`src/rtl/mux_scan_pkg.sv`:
```
// Shared encodings for the scanning channel multiplexer.
// Holds the FSM state type, mode constants and small elaboration helpers.
package mux_scan_pkg;

    typedef enum logic [1:0] {
        IDLE   = 2'd0,
        DIRECT = 2'd1,
        SCAN   = 2'd2
    } state_t;

    localparam logic MODE_DIRECT = 1'b0;
    localparam logic MODE_SCAN   = 1'b1;

    function automatic int ch_width(input int n);
        return (n > 1) ? $clog2(n) : 1;
    endfunction

    function automatic state_t next_state(input logic en, input logic mode);
        if (!en) return IDLE;
        return (mode == MODE_SCAN) ? SCAN : DIRECT;
    endfunction

endpackage

```
`src/rtl/mux_scan_nto1.sv`:
```
// Combinational N_CH:1 channel selector.
// Select values with no matching channel return all zeros.
module mux_nto1
    import mux_scan_pkg::*;
#(
    parameter int N_CH = 16,
    parameter int W    = 1,
    localparam int CW  = ch_width(N_CH)
) (
    input  logic [N_CH*W-1:0] in,
    input  logic [CW-1:0]     sel,
    output logic [W-1:0]      out
);

    always_comb begin
        out = '0;
        for (int k = 0; k < N_CH; k++) begin
            if (sel == CW'(k)) out = in[k*W +: W];
        end
    end

endmodule

```
`src/rtl/mux_scan.sv`:
```
// Channel multiplexer with a direct-select mode and a timed round-robin scan mode,
// driving a single registered valid/ready output slot.
module mux_scan
    import mux_scan_pkg::*;
#(
    parameter int N_CH  = 16,
    parameter int W     = 1,
    parameter int DWELL = 4,
    localparam int CW   = ch_width(N_CH)
) (
    input  logic              clk,
    input  logic              rst,
    input  logic [N_CH*W-1:0] in,
    input  logic [CW-1:0]     sel,
    input  logic              mode,
    input  logic              en,
    output logic [W-1:0]      out,
    output logic [CW-1:0]     out_ch,
    output logic              out_valid,
    input  logic              out_ready,
    output logic              scan_wrap
);

    localparam int DW                 = (DWELL > 1) ? $clog2(DWELL) : 1;
    localparam logic [DW-1:0] DW_LAST = DW'(DWELL - 1);
    localparam logic [CW-1:0] CH_LAST = CW'(N_CH - 1);

    state_t          state;
    state_t          state_nxt;
    logic [CW-1:0]   ch;
    logic [CW-1:0]   mux_sel;
    logic [DW-1:0]   dwell_cnt;
    logic [W-1:0]    mux_out;
    logic            slot_free;
    logic            dir_load;
    logic            scan_load;

    assign state_nxt = next_state(en, mode);
    assign slot_free = !out_valid || out_ready;
    assign dir_load  = (state == DIRECT) && slot_free;
    assign scan_load = (state == SCAN) && (dwell_cnt == DW_LAST) && slot_free;
    assign mux_sel   = (state == SCAN) ? ch : sel;

    mux_nto1 #(.N_CH(N_CH), .W(W)) u_mux (
        .in  (in),
        .sel (mux_sel),
        .out (mux_out)
    );

    // Actions follow the registered state, so a mode/en change lands one cycle later.
    always_ff @(posedge clk) begin
        if (rst) begin
            state     <= IDLE;
            out       <= '0;
            out_ch    <= '0;
            out_valid <= 1'b0;
            scan_wrap <= 1'b0;
            ch        <= '0;
            dwell_cnt <= '0;
        end else begin
            state     <= state_nxt;
            scan_wrap <= scan_load && (ch == CH_LAST);

            if (dir_load || scan_load) begin
                out       <= mux_out;
                out_ch    <= mux_sel;
                out_valid <= 1'b1;
            end else if (out_ready) begin
                out_valid <= 1'b0;
            end

            if (state_nxt == SCAN && state != SCAN) begin
                ch        <= '0;
                dwell_cnt <= '0;
            end else if (state == SCAN) begin
                if (dwell_cnt != DW_LAST) begin
                    dwell_cnt <= dwell_cnt + 1'b1;
                end else if (slot_free) begin
                    // A blocked slot parks the scan here, so no channel is skipped.
                    dwell_cnt <= '0;
                    ch        <= (ch == CH_LAST) ? '0 : ch + 1'b1;
                end
            end
        end
    end

endmodule

```
`config.mk`:
```
export PLATFORM = ihp-sg13g2
export DESIGN_NAME = mux_scan
export DESIGN_NICKNAME = d
export VERILOG_FILES = /design/src/rtl/mux_scan_pkg.sv /design/src/rtl/mux_scan_nto1.sv /design/src/rtl/mux_scan.sv
export SDC_FILE = /design/constraint.sdc
export NUM_CORES = 1
export LEC_CHECK = 0
export BUFFER_PORTS_ARGS = -buffer_cell sg13g2_buf_2
export CAP_MARGIN = 25
export CORE_UTILIZATION = 30
export DETAILED_ROUTE_END_ITERATION = 10
export GPL_TIMING_DRIVEN = 0
export SLEW_MARGIN = 5
export SYNTH_ARGS = -nofsm -noshare
export SYNTH_HDL_FRONTEND = slang
export SYNTH_SLANG_ARGS = --single-unit
```
`constraint.sdc`:
```
create_clock -name clk -period 3.9 [get_ports clk]
set_clock_uncertainty 0.1 [all_clocks]
set_input_delay 0.39 -clock clk [delete_from_list [all_inputs] [get_ports clk]]
set_output_delay 0.39 -clock clk [all_outputs]
set_load 0.01 [all_outputs]
```
`ihp-sg13g2_excerpts/config.mk`:
```
# Some lines of ihp-sg13g2/config.mk
# The design's config.mk overrides what is set with ?=.
export DONT_USE_CELLS += \
sg13g2_lgcp_1 \
sg13g2_sighold \
sg13g2_slgcp_1 \
sg13g2_dfrbp_2
export IO_PLACER_V ?= Metal2
export IO_PLACER_H ?= Metal3
export MIN_ROUTING_LAYER    ?= Metal2
export MAX_ROUTING_LAYER    ?= Metal5
```
`ihp-sg13g2_excerpts/tech.lef`:
```
# Some lines of ihp-sg13g2/lef/sg13g2_tech.lef
LAYER Metal2
  TYPE ROUTING ;
  DIRECTION VERTICAL ;
  PITCH 0.48 ;
  WIDTH 0.20 ;
END Metal2
LAYER Metal3
  TYPE ROUTING ;
  DIRECTION HORIZONTAL ;
  PITCH 0.42 ;
  WIDTH 0.20 ;
END Metal3
LAYER Metal4
  TYPE ROUTING ;
  DIRECTION VERTICAL ;
  PITCH 0.48 ;
  WIDTH 0.20 ;
END Metal4
LAYER Metal5
  TYPE ROUTING ;
  DIRECTION HORIZONTAL ;
  PITCH 0.42 ;
  WIDTH 0.20 ;
END Metal5
# Some lines of ihp-sg13g2/lef/sg13g2_stdcell.lef
SITE CoreSite
  CLASS CORE ;
  SIZE 0.48 BY 3.78 ;
END CoreSite
```
`ihp-sg13g2_excerpts/setRC.tcl`:
```
# Some lines of ihp-sg13g2/setRC.tcl
# Resistance in kohm and capacitance in pF, per um of wire. Final timing uses extracted values instead.
set_layer_rc -layer Metal2 -resistance 2.53519E-03 -capacitance 1.69121E-04
set_layer_rc -layer Metal3 -resistance 1.54329E-03 -capacitance 1.82832E-04
set_layer_rc -layer Metal4 -resistance 6.31424E-04 -capacitance 1.66454E-04
set_layer_rc -layer Metal5 -resistance 6.84051E-04 -capacitance 8.57431E-05
set_wire_rc -signal -resistance 2.07259E-03 -capacitance 1.73072E-04
set_wire_rc -clock -resistance 2.48603E-03 -capacitance 1.44812E-04
```
`ihp-sg13g2_excerpts/cells.lib`:
```
/* Parts of the Liberty data used for synthesis and timing (excerpt, values as in the source). It
   holds, for a selection of cell families, the type with the most instances after synthesis of the
   first run. Some cells of the worst setup path after layout of the first run are included. Delay
   tables are given for some arcs of that path, cut to the rows and columns near its slews and
   loads. Everything else is left out. */
/* ihp-sg13g2/lib/sg13g2_stdcell_typ_1p20V_25C.lib */
library (sg13g2_stdcell_typ_1p20V_25C) {
  delay_model : table_lookup;
  capacitive_load_unit (1,pf);
  leakage_power_unit : "1pW";
  time_unit : "1ns";
  voltage_unit : "1V";
  nom_temperature : 25;
  nom_voltage : 1.2;
  operating_conditions (sg13g2_stdcell_typ_1p20V_25C) {
    process : 1;
    temperature : 25;
    voltage : 1.2;
  }
  lu_table_template (TIMING_DELAY_7x7ds1) {
    variable_1 : input_net_transition;
    variable_2 : total_output_net_capacitance;
  }
  cell (sg13g2_a21oi_1) {
    area : 9.072;
    cell_leakage_power : 114.477;
    pin (Y) {
      direction : "output";
      function : "!((A1*A2)+B1)";
      max_capacitance : 0.3;
      timing () {
        related_pin : "A2";
        timing_sense : negative_unate;
        timing_type : combinational;
        cell_fall (TIMING_DELAY_7x7ds1) {
          index_1 ("0.0966, 0.174, 0.3294");
          index_2 ("0.001, 0.0234");
          values ( \
            "0.0725252, 0.175583", \
            "0.0914559, 0.207923", \
            "0.117786, 0.261257" \
          );
        }
      }
    }
    pin (A1) {
      direction : "input";
      capacitance : 0.00301392;
    }
    pin (A2) {
      direction : "input";
      capacitance : 0.00304949;
    }
    pin (B1) {
      direction : "input";
      capacitance : 0.00287829;
    }
  }
  cell (sg13g2_buf_1) {
    area : 7.2576;
    pin (X) {
      direction : "output";
      function : "A";
      max_capacitance : 0.3;
      timing () {
        related_pin : "A";
        timing_sense : positive_unate;
        timing_type : combinational;
        cell_rise (TIMING_DELAY_7x7ds1) {
          index_1 ("0.0186, 0.0966, 0.174");
          index_2 ("0.039, 0.0648");
          values ( \
            "0.158891, 0.230819", \
            "0.192875, 0.26469", \
            "0.214343, 0.286279" \
          );
        }
      }
    }
    pin (A) {
      direction : "input";
      capacitance : 0.00226339;
    }
  }
  cell (sg13g2_dfrbpq_1) {
    area : 48.9888;
    cell_leakage_power : 510.516;
    pin (Q) {
      direction : "output";
      function : "IQ";
      max_capacitance : 0.3;
      timing () {
        related_pin : "CLK";
        timing_sense : non_unate;
        timing_type : rising_edge;
        cell_rise (TIMING_DELAY_7x7ds1) {
          index_1 ("0.0186, 0.0966, 0.174");
          index_2 ("0.001, 0.0234");
          values ( \
            "0.156312, 0.221556", \
            "0.193883, 0.259702", \
            "0.219552, 0.28525" \
          );
        }
      }
    }
    pin (CLK) {
      direction : "input";
      capacitance : 0.00276968;
    }
    pin (D) {
      direction : "input";
      capacitance : 0.00141962;
    }
    pin (RESET_B) {
      direction : "input";
      capacitance : 0.00508666;
    }
    ff (IQ,IQN) {
      clear : "RESET_B'";
      clocked_on : "CLK";
      next_state : "D";
    }
  }
  cell (sg13g2_inv_1) {
    area : 5.4432;
    cell_leakage_power : 63.0032;
    pin (Y) {
      direction : "output";
      function : "!(A)";
      max_capacitance : 0.3;
    }
    pin (A) {
      direction : "input";
      capacitance : 0.00286745;
    }
  }
  cell (sg13g2_mux2_2) {
    area : 19.9584;
    cell_leakage_power : 309.292;
    pin (X) {
      direction : "output";
      function : "(!S*A0)+(S*A1)";
      max_capacitance : 0.6;
    }
    pin (A0) {
      direction : "input";
      capacitance : 0.00277208;
    }
    pin (A1) {
      direction : "input";
      capacitance : 0.00287527;
    }
    pin (S) {
      direction : "input";
      capacitance : 0.00504218;
    }
  }
  cell (sg13g2_nand2b_2) {
    area : 14.5152;
    pin (Y) {
      direction : "output";
      function : "!(!A_N*B)";
      max_capacitance : 0.6;
      timing () {
        related_pin : "A_N";
        timing_sense : positive_unate;
        timing_type : combinational;
        cell_rise (TIMING_DELAY_7x7ds1) {
          index_1 ("0.0186, 0.0966");
          index_2 ("0.001, 0.0468");
          values ( \
            "0.0679004, 0.13623", \
            "0.107314, 0.176272" \
          );
        }
      }
    }
    pin (A_N) {
      direction : "input";
      capacitance : 0.00219968;
    }
    pin (B) {
      direction : "input";
      capacitance : 0.00561566;
    }
  }
  cell (sg13g2_nor2_1) {
    area : 7.2576;
    cell_leakage_power : 82.9235;
    pin (Y) {
      direction : "output";
      function : "!(A+B)";
      max_capacitance : 0.3;
    }
    pin (A) {
      direction : "input";
      capacitance : 0.00304068;
    }
    pin (B) {
      direction : "input";
      capacitance : 0.00291906;
    }
  }
}
```
; Use of the excerpt's cells after synthesis of the first run
[synth_cell_usage]
columns = cell_type, n, total_area_um2
row1 = dfrbpq_1, 15, 734.8
row2 = nor2_1, 11, 79.8
row3 = inv_1, 9, 49.0
row4 = mux2_2, 8, 159.7
row5 = a21oi_1, 7, 63.5
row6 = buf_1, 2, 14.5
row7 = nand2b_2, 1, 14.5
row8 = types not in the excerpt (21), 55, 627.8
row9 = all cells, 108, 1743.6

; Cell delays on the worst setup path of the routed design of the first run
; With extracted wires. A load is pins plus wire; the timer also models wire resistance, so a delay can differ from the table's value at that load.
[layout_path_start]
kind = register -> register
launch_clock_arrival_ns = 0.1824
[layout_path_arcs]
columns = cell_type, arc, edge_in_out, wire_delay_in_ns, in_slew_ns, fanout, load_pF, cell_delay_ns, t_out_ns
row1 = dfrbpq_1, CLK to Q, rise to rise, 0.0000, 0.0354, 3, 0.0132, 0.2000, 0.3824
row2 = nand2b_2, A_N to Y, rise to rise, 0.0001, 0.0624, 2, 0.0172, 0.1142, 0.4967
row3 = buf_8, A to X, rise to rise, 0.0002, 0.0514, 3, 0.0159, 0.0776, 0.5745
row4 = buf_1, A to X, rise to rise, 0.0001, 0.0228, 8, 0.0460, 0.1795, 0.7541
row5 = mux2_2, S to X, rise to fall, 0.0003, 0.1921, 4, 0.0181, 0.2475, 1.0019
row6 = a221oi_1, A2 to Y, fall to rise, 0.0001, 0.0578, 1, 0.0050, 0.1696, 1.1717
row7 = a21oi_1, A2 to Y, rise to fall, 0.0000, 0.1368, 1, 0.0047, 0.1003, 1.2720
row8 = a221oi_1, B1 to Y, fall to rise, 0.0000, 0.0590, 1, 0.0045, 0.1405, 1.4126
row9 = a221oi_1, B2 to Y, rise to fall, 0.0000, 0.1243, 1, 0.0019, 0.0916, 1.5042
[layout_capture]
t_arrival_ns = 1.5042
t_required_ns = 3.8620
path_slack_ns = 2.3578

==> results.sh, run 1 <==
export IMPL_status="finished clean"
export IMPL_grt_pass1_wl_mm=5.68
export IMPL_cp_data_required_time_ns=3.86
export IMPL_dieArea_um2=12400
export IMPL_initial_utilization_pct=32.0
export IMPL_path_clk_slew_ns=0.04
export IMPL_cp_endpoint="out"
export IMPL_grt_pass1_vias=904
export IMPL_r2r_start="state[0]"
export IMPL_netlist_area_um2=1740
export IMPL_fin_nets=187
export IMPL_power_switching_uw=58.0
export IMPL_cts_root_buf="buf_4"
export IMPL_cts_path_max_buffers=2
export IMPL_crit_start="state[0]"
export IMPL_combPwrFrac_pct=12.1
export IMPL_arrival_ns=1.50
export IMPL_drt_first_pass_iters=4
export IMPL_slowest_delay_ns=0.25
export IMPL_layout_commonest_cell="buf_2"
export IMPL_slew_viol_final=0
export IMPL_power_total_uw=341
export IMPL_drtAntennaViolNets=0
export IMPL_routed_via_density=5.31
export IMPL_io_buffer_count=30
export IMPL_overflow=0
export IMPL_crit_path_cell_trace="nand2b_2 > buf_8 > buf_1 > mux2_2 > a221oi_1 > a21oi_1 > a221oi_1 > a221oi_1"
export IMPL_wl_mm=3.68
export IMPL_synth_cell_types=28
export IMPL_syn_inst=108
export IMPL_fillers=358
export IMPL_ys_top_cells_by_area="dfrbpq_1 (42%), mux2_2 (9.2%), nor3_1 (4.7%)"
export IMPL_setup_ws_ns=2.36
export IMPL_hold_path_class="reg2reg"
export IMPL_core_um2=5450
export IMPL_path_class="reg2reg"
export IMPL_p_sw_share_pct=17.0
export IMPL_maxSlewHeadroom_pct=92.3
export IMPL_p_int_uw=283
export IMPL_cp_start_kind="flop"
export IMPL_layout_common_cells="buf_2 (30), dfrbpq_1 (15), tiehi (15)"
export IMPL_num_antenna_cells=0
export IMPL_finalSetupTns_ns=0
export IMPL_r2r_slack_ns=2.36
export IMPL_synth_seq_cells=15
export IMPL_cts_tree="built"
export IMPL_hold_viol=0
export IMPL_areaGrowthSynthToFinish_pct=27.2
export IMPL_num_rows=19
export IMPL_drcViolationCount=0
export IMPL_clk_latency_ns=0.19
export IMPL_hold_buffers=0
export IMPL_die_h_um=111
export IMPL_crit_fanout=8
export IMPL_grt_max_degree=9
export IMPL_worst_path_most_repeated_cell="a221oi_1"
export IMPL_place_congestion=0.491
export IMPL_achievable_frequency_mhz=648
export IMPL_yosysTopAreaCell="dfrbpq_1"
export IMPL_netlist_area_leader_share_pct=42.1
export IMPL_dp_slack_ns=2.37
export IMPL_antenna_found_initial=0
export IMPL_rsz0062_at_grt="false"
export IMPL_wl_per_cell_um=22.9
export IMPL_worst_pin_slew_ns=0.192
export IMPL_seq_area_um2=735
export IMPL_cts_buffers=5
export IMPL_fin_crit_ns=1.54
export IMPL_setup_violations=0
export IMPL_power_leakage_uw=0.211
export IMPL_fanout_violations=0
export IMPL_reg2reg_depth=8
export IMPL_cts_sinks=15
export IMPL_worst_hold_startpoint="out"
export IMPL_powerDensity_nw_per_um2=154
export IMPL_rr_endpoint="out"
export IMPL_postCtsResizedCells=0
export IMPL_num_vias=855
export IMPL_vdd_drop_max_v=0.00186
export IMPL_yosysWarnings=1
export IMPL_die_width_um=111
export IMPL_ctsHtreeMaxLevel=2
export IMPL_clock_power_share_pct=25.1
export IMPL_p_seq_share_pct=62.8
export IMPL_fin_crit_sh_pct=39.5
export IMPL_avgSynthCellArea_um2=16.1
export IMPL_drive_gt1_share_pct=28.6
export IMPL_dpl_hpwl_mm=3.03
export IMPL_multi_input_area_um2=914
export IMPL_track_usage_pct=4.34
export IMPL_n_tap_cell=0
export IMPL_postCtsSetupBuffers=0
export IMPL_critPathSlowestCell="mux2_2"
export IMPL_ys_seq_area_share_pct=42.1
export IMPL_crit_path_end_kind="flop"
export IMPL_maxCapViolCount=0
export IMPL_ios=32
export IMPL_drtIter0Drc=64
critical path, delay by kind of cell (launching register included):
kind,cells,cell delay (ns)
DFF,1,0.20
and+or+nand+nor,1,0.11
AOI/OAI and AO/OA,4,0.50
buffers and inverters,2,0.26
muxes,1,0.25
power by group through the flow:
stage	sequential, uW	clock [uW]	combinational [uW]
after floorplan	217	0	25.0
after global placement	216	0	39.7
after detailed placement	217	0	41.2
after CTS	214	87.0	41.4
after global routing	215	94.8	45.8
final	214	85.7	41.4
state kept, by name, indices dropped and copies added, names as in the netlist:
name       cells
out            1
scan_wrap      1
dwell_cnt      2
out_ch         4
state          2
out_valid      1
ch             4
metal layers:
| layer | global-route usage (%) | routed length, um |
|---|---|---|
| Metal3 | 6.87 | 1630 |
| Metal4 | 0 | 10 |
| Metal2 | 11.0 | 2040 |
| Metal5 | 0 | 0 |
cell type report:
type | instances | area share [%]
sequential | 15 | 33.1
buffer | 3 | 1.72
clock inverter | 1 | 0.245
clock buffer | 5 | 3.27
inverter | 9 | 2.21
timing repair buffer | 33 | 13.3
tie | 15 | 4.91
multi-input combinational | 80 | 41.2
cell usage after synthesis:
library cell and instances:
a21oi_1 7, a221oi_1 4, and2_1 2, and3_1 2, and4_1 1, buf_1 2
buf_8 1, dfrbpq_1 15, inv_1 9, mux2_1 3, mux2_2 8, mux4_1 1
nand2_1 5, nand2b_1 5, nand2b_2 1, nand3_1 3, nand3b_1 1, nand4_1 1
nor2_1 11, nor2b_1 5, nor2b_2 1, nor3_1 9, o21ai_1 4, or2_1 1
or3_1 1, tiehi 1, xnor2_1 2, xor2_1 2
metrics by stage:
step           cells  hold WS (ns)  utilization, %  cell area, um2
6_report         161         0.207            40.7            2220
5_1_grt          161         0.230            40.7            2220
3_3_place_gp     152         0.192            38.9            2120
4_1_cts          161         0.211            40.7            2220
2_1_floorplan    122         0.182               -            1850
3_5_place_dp     155         0.199            39.3            2140
how the worst min path moves through the flow:
| stage | end | slack [ns] | depth (start not counted) |
|---|---|---|---|
| 2_1_floorplan | dwell_cnt[1] | 0.18 | 2 |
| 3_3_place_gp | out | 0.19 | 2 |
| 3_5_place_dp | out | 0.20 | 2 |
| 4_1_cts | out | 0.21 | 2 |
| 5_1_grt | out_ch[1] | 0.23 | 2 |
| 6_report | out | 0.21 | 2 |
cells by family (layout without fill, tap and decap cells):
family,count (synthesis),after routing,synth area share (%)
flops,15,15,42.1
compound gates,15,15,9.05
mux,12,12,14.5
other cells,1,15,0.416
xor+xnor,4,4,3.33
buf+inv,12,51,4.99
simple gates,49,49,25.6
Note: power is estimated with default switching activity, not from simulation.
==> run 2, diff against run 1 <==
Settings changed: ABC_AREA set to 1.
Clock period 3.9 ns to 1.4 ns, I/O delays scaled along.
==> run 2 against run 1 <==
  * Routed wire length down 7.9%
  * Final cell count grew 16%
  * Highest routed layer unchanged
  * Count of clock-buffer cells in the layout did not move
  * Critical path type unchanged
  * Worst hold slack worse by 0.20 ns
  * Final area is 1.3% lower
  * Die area down 3.9%
  * Sequential power rose to 2.8 times the previous value
==> results.sh, run 2 <==
export IMPL_ys_top_cells_by_area="dfrbpq_1 (45%), nand2_1 (13%), o21ai_1 (7.2%)"
export IMPL_routed_via_density=5.00
export IMPL_drt_first_pass_iters=4
export IMPL_crit_path_end_kind="flop"
export IMPL_cts_tree="built"
export IMPL_top_regs="ch x4, out_ch x4"
export IMPL_powerDensity_nw_per_um2=431
export IMPL_syn_inst=127
export IMPL_yosys_most_used_dff="dfrbpq_1"
export IMPL_num_vias=930
export IMPL_finalSetupTns_ns=0
export IMPL_critPathSlowestCell="dfrbpq_2"
export IMPL_netlist_area_leader_share_pct=44.7
export IMPL_setup_violations=0
export IMPL_path_clk_slew_ns=0.04
export IMPL_num_antenna_cells=0
export IMPL_slowest_delay_ns=0.20
export IMPL_core_um2=5270
export IMPL_place_congestion=0.496
export IMPL_layout_commonest_cell="buf_2"
export IMPL_maxCapViolCount=0
export IMPL_synth_cell_types=17
export IMPL_drtIter0Drc=36
export IMPL_die_h_um=109
export IMPL_clk_latency_ns=0.18
export IMPL_path_class="reg2reg"
export IMPL_status="finished clean"
export IMPL_hold_viol=0
export IMPL_ios=32
export IMPL_areaGrowthSynthToFinish_pct=33.0
export IMPL_fin_crit_ns=1.25
export IMPL_cts_root_buf="buf_4"
export IMPL_wl_per_cell_um=18.2
export IMPL_path_buf_inv=4
export IMPL_drive_gt1_share_pct=27.4
export IMPL_drcViolationCount=0
export IMPL_netlist_area_um2=1650
export IMPL_io_buffer_count=31
export IMPL_cts_buffers=5
export IMPL_slew_viol_final=0
export IMPL_cts_sinks=15
export IMPL_synth_common_cells="nand2_1 (29), dfrbpq_1 (15), inv_1 (14), o21ai_1 (13), a21oi_1 (12)"
export IMPL_dpl_hpwl_mm=2.85
export IMPL_fin_crit_sh_pct=89.4
export IMPL_dpl_instance_area_um2=2040
export IMPL_cts_path_max_buffers=2
export IMPL_fillers=355
export IMPL_overflow=0
export IMPL_antenna_found_initial=0
export IMPL_crit_family="buffers and inverters"
export IMPL_design_area_um2=2190
export IMPL_yosysTopAreaCell="dfrbpq_1"
export IMPL_wl_mm=3.39
export IMPL_ctsHtreeMaxLevel=2
export IMPL_achievable_frequency_mhz=799
export IMPL_fanout_violations=0
export IMPL_initial_utilization_pct=31.2
export IMPL_fin_nets=212
export IMPL_track_usage_pct=4.19
export IMPL_vdd_drop_max_v=0.00813
export IMPL_yosysMostFrequentCell="nand2_1"
export IMPL_rsz0062_at_grt="false"
export IMPL_grt_max_degree=9
export IMPL_crit_fanout=8
export IMPL_cp_start_kind="flop"
export IMPL_num_rows=19
export IMPL_avgSynthCellArea_um2=13.0
export IMPL_grt_pass1_vias=939
export IMPL_crit_path_cell_trace="inv_4 > nand2_2 > buf_4 > nor2_2 > nand3_1 > nand2_1 > buf_2 > buf_1 > o21ai_1 > a21oi_1"
export IMPL_yosysWarnings=1
export IMPL_dieArea_um2=11900
export IMPL_synth_seq_cells=15
export IMPL_maxSlewHeadroom_pct=90.0
export IMPL_drtAntennaViolNets=0
export IMPL_cp_data_required_time_ns=1.36
export IMPL_arrival_ns=1.21
export IMPL_grt_pass1_wl_mm=5.50
export IMPL_worst_pin_slew_ns=0.252
export IMPL_seq_area_um2=737
export IMPL_ys_seq_area_share_pct=44.7
export IMPL_multi_input_area_um2=811
export IMPL_n_tap_cell=0
export IMPL_hold_path_class="in2reg"
export IMPL_layout_common_cells="buf_2 (32), nand2_1 (28), tiehi (15)"
export IMPL_power_leakage_uw=0.198
export IMPL_die_width_um=109
==> run 2: logic make-up (layout without fill, tap and decap cells) <==
family                 Yosys count  count (layout)  share of synthesized area, %
buffers and inverters           16              61                          5.84
other                            1              15                         0.441
flip-flops                      15              15                          44.7
AO/OA/AOI/OAI                   25              25                          13.8
AND/OR/NAND/NOR                 70              70                          35.3
==> run 2: per-stage QoR <==
step | std cells | utilization (%) | setup slack, ns | power [uW] | hold slack (ns)
after floorplan | 141 | - | 0.301 | 661 | 0.0927
after global placement | 172 | 38.5 | 0.139 | 705 | 0.166
after detailed placement | 174 | 38.7 | -0.00171 | 706 | 0.171
after CTS | 181 | 40.6 | 0.0392 | 945 | 0.000907
after global routing | 186 | 41.5 | 0.0295 | 982 | 0.00657
final | 186 | 41.5 | 0.149 | 942 | 0.00901
==> run 2: layout make-up <==
| cell class | instances | area share [%] |
|---|---|---|
| Multi-Input combinational cell | 95 | 37.1 |
| Timing Repair Buffer | 39 | 16.3 |
| Buffer | 1 | 0.415 |
| Clock buffer | 5 | 3.32 |
| Tie cell | 15 | 4.98 |
| Inverter | 15 | 4.06 |
| Clock inverter | 1 | 0.249 |
| Sequential cell | 15 | 33.7 |
==> run 2: worst min-delay path, stage by stage <==
cell    delay, ns
buf_2        0.06
inv_1        0.03
nor3_1       0.03
==> run 2: what timing repair did <==
item	CTS	global route
endpoints found under the setup margin	4	7
hold endpoints to repair	1	0
setup buffers	0	5
gates cloned	0	0
resized for setup	1	4
hold buffers	1	0
==> run 2: worst paths after layout <==
check / to / start / slack (ns) / depth (start not counted)
setup / recovery: out_ch[0] / state[0] / 0.15 / 10
hold / removal: state[0] / en / 0.009 / 3
setup reg to reg: out_ch[0] / state[0] / 0.15 / 10
hold reg to reg: ch[3] / ch[3] / 0.19 / 1
==> run 2: layer usage <==
metal | vias up | track usage, % | wire length [um]
Metal1 | 527 | - | -
Metal2 | 395 | 9.89 | 1750
Metal3 | 8 | 7.10 | 1620
Metal4 | 0 | 0.121 | 22
Metal5 | - | 0 | 0
==> run 2: where the power goes <==
| part | switching [uW] | internal (uW) | total, uW |
|---|---|---|---|
| registers | 4.75 | 594 | 599 |
| clock network | 102 | 133 | 235 |
| logic | 59.3 | 49.1 | 108 |
| total | 166 | 776 | 942 |
==> run 3, diff against run 2 <==
Settings changed: CORE_AREA set to 18 18 81 84, CORE_UTILIZATION 30 to not set, DIE_AREA set to 0 0 99 102, PLACE_DENSITY set to 0.7.
==> run 3 against run 2 <==
  * Routed wire length increased by 4.5%
  * Worst hold slack improved by 0.016 ns
  * First-iteration DRC count decreased by 19%
  * Total power decreased by 7.0%
  * Sequential power about the same
  * Critical path depth increased by 1
  * Global-route usage increased by 1.0 points
  * Final cell count increased by 2.7%
  * Critical endpoint is now ch[3]
==> results.sh, run 3 (synthesized netlist as in run 2, its figures left out) <==
export IMPL_multi_input_area_um2=807
export IMPL_crit_path_cell_trace="inv_4 > nand2_2 > buf_4 > nor2_2 > nand3_1 > buf_2 > nor2_2 > nand2_2 > nor2_2 > buf_1 > a21oi_1"
export IMPL_fin_crit_ns=1.28
export IMPL_reg2reg_depth=11
export IMPL_num_antenna_cells=0
export IMPL_crit_path_end_kind="flop"
export IMPL_worst_hold_startpoint="rst"
export IMPL_num_rows=17
export IMPL_drt_first_pass_iters=4
export IMPL_maxCapViolCount=0
export IMPL_placedCellCount=174
export IMPL_ios=32
export IMPL_worst_pin_slew_ns=0.243
export IMPL_n_tap_cell=0
export IMPL_holdPathEnd="state[1]"
export IMPL_powerDensity_nw_per_um2=397
export IMPL_grt_pass1_vias=993
export IMPL_top_regs="ch x4, out_ch x4"
export IMPL_cts_buffers=5
export IMPL_dieArea_um2=10100
export IMPL_fin_nets=217
export IMPL_maxSlewHeadroom_pct=90.3
export IMPL_dpl_instance_area_um2=2040
export IMPL_fillers=245
export IMPL_cp_start_kind="flop"
export IMPL_initial_utilization_pct=41.0
export IMPL_track_usage_pct=5.18
export IMPL_setup_ws_ns=0.119
export IMPL_die_h_um=102
export IMPL_path_class="reg2reg"
export IMPL_core_um2=4010
export IMPL_critPathSlowestCell="dfrbpq_2"
export IMPL_fanout_violations=0
export IMPL_antenna_found_initial=0
export IMPL_clk_latency_ns=0.18
export IMPL_fin_crit_sh_pct=91.5
export IMPL_areaGrowthSynthToFinish_pct=34.1
export IMPL_cts_path_max_buffers=2
export IMPL_grt_max_degree=9
export IMPL_die_width_um=99
export IMPL_slowest_delay_ns=0.21
export IMPL_r2r_slack_ns=0.12
export IMPL_overflow=0
export IMPL_cts_root_buf="buf_2"
export IMPL_drtAntennaViolNets=0
export IMPL_design_area_um2=2210
export IMPL_drtIter0Drc=29
export IMPL_wl_mm=3.54
export IMPL_place_congestion=0.478
export IMPL_routed_via_density=5.12
export IMPL_layout_commonest_cell="buf_2"
export IMPL_r2r_start="state[0]"
export IMPL_dpl_hpwl_mm=2.91
export IMPL_crit_start="state[0]"
export IMPL_num_vias=978
export IMPL_instances_no_fill=191
export IMPL_rr_endpoint="ch[3]"
export IMPL_grt_pass1_wl_mm=5.70
export IMPL_cp_data_required_time_ns=1.37
export IMPL_wl_per_cell_um=18.5
export IMPL_setup_violations=0
export IMPL_vdd_drop_max_v=0.00457
export IMPL_hold_path_class="in2reg"
export IMPL_achievable_frequency_mhz=780
export IMPL_cts_tree="built"
export IMPL_power_leakage_uw=0.120
export IMPL_drcViolationCount=0
export IMPL_crit_fanout=8
export IMPL_cts_sinks=15
export IMPL_path_clk_slew_ns=0.05
export IMPL_seq_area_um2=737
export IMPL_dp_slack_ns=0.0186
export IMPL_arrival_ns=1.25
export IMPL_slew_viol_final=0
export IMPL_hold_depth=2
export IMPL_drive_gt1_share_pct=27.2
export IMPL_power_total_uw=876
export IMPL_layout_common_cells="buf_2 (39), nand2_1 (29), tiehi (15)"
export IMPL_status="finished clean"
export IMPL_io_buffer_count=31
export IMPL_ctsHtreeMaxLevel=2
export IMPL_worst_path_most_repeated_cell="nor2_2"
export IMPL_hold_viol=0
==> run 3: cell count changes in the layout (fill, tap and decap cells not counted) <==
| cell | before | now |
|---|---|---|
| buf_2 | 32 | 39 |
| buf_4 | 6 | 1 |
| buf_1 | 6 | 8 |
| dlygate4sd3_1 | 1 | 2 |
| nand2_1 | 28 | 29 |
| nand2_2 | 4 | 3 |
==> run 3: how the worst max path moves through the flow <==
stage,end,cells after the start
after floorplan,out,12
after global placement,out,12
after detailed placement,out_ch[3],10
after CTS,out,13
after global routing,ch[3],11
final,ch[3],11
==> run 3: power by group <==
group / total, uW / switching (uW) / internal [uW]
logic: 110 / 60.4 / 49.6
clock network: 169 / 96.3 / 72.6
registers: 597 / 4.83 / 592
==> run 3: cell type report <==
type	count	area share, %
sequential	15	33.4
clock buffer	5	2.06
timing repair buffer	44	18.3
clock inverter	1	0.247
inverter	15	4.03
buffer	1	0.411
multi-input combinational	95	36.6
tie	15	4.93
==> run 3: per-stage QoR <==
step / hold WS (ns) / util (%) / TNS [ns]
floorplan: 0.0927 / - / 0
global route: 0.00621 / 55.0 / -0.0219
global placement: 0.166 / 50.6 / 0
CTS: 0.0168 / 53.4 / 0
finish: 0.0249 / 55.0 / 0
detailed placement: 0.173 / 51.0 / 0
==> run 3: repair_timing <==
action	4_1_cts	5_1_grt
hold buffers	2	0
resized for setup	1	5
pin swaps	0	2
endpoints found under the hold margin	1	0
setup buffers	2	7
setup endpoints to repair	4	8
==> run 3: critical path, delay by kind of cell, from the launching register on <==
family	cells	cell delay, ns
AND/OR/NAND/NOR	6	0.47
AO/OA/AOI/OAI	1	0.06
flip-flops	1	0.21
buffers and inverters	4	0.32
==> run 3: per-layer routing <==
metal / vias up / wire length (um) / track usage (%) / share of wire [%]
Metal1: 534 / - / - / -
Metal2: 432 / 1920 / 13.0 / 54
Metal3: 12 / 1570 / 8.21 / 44
Metal4: 0 / 53 / 0 / 1.5
Metal5: - / 0 / 0 / 0
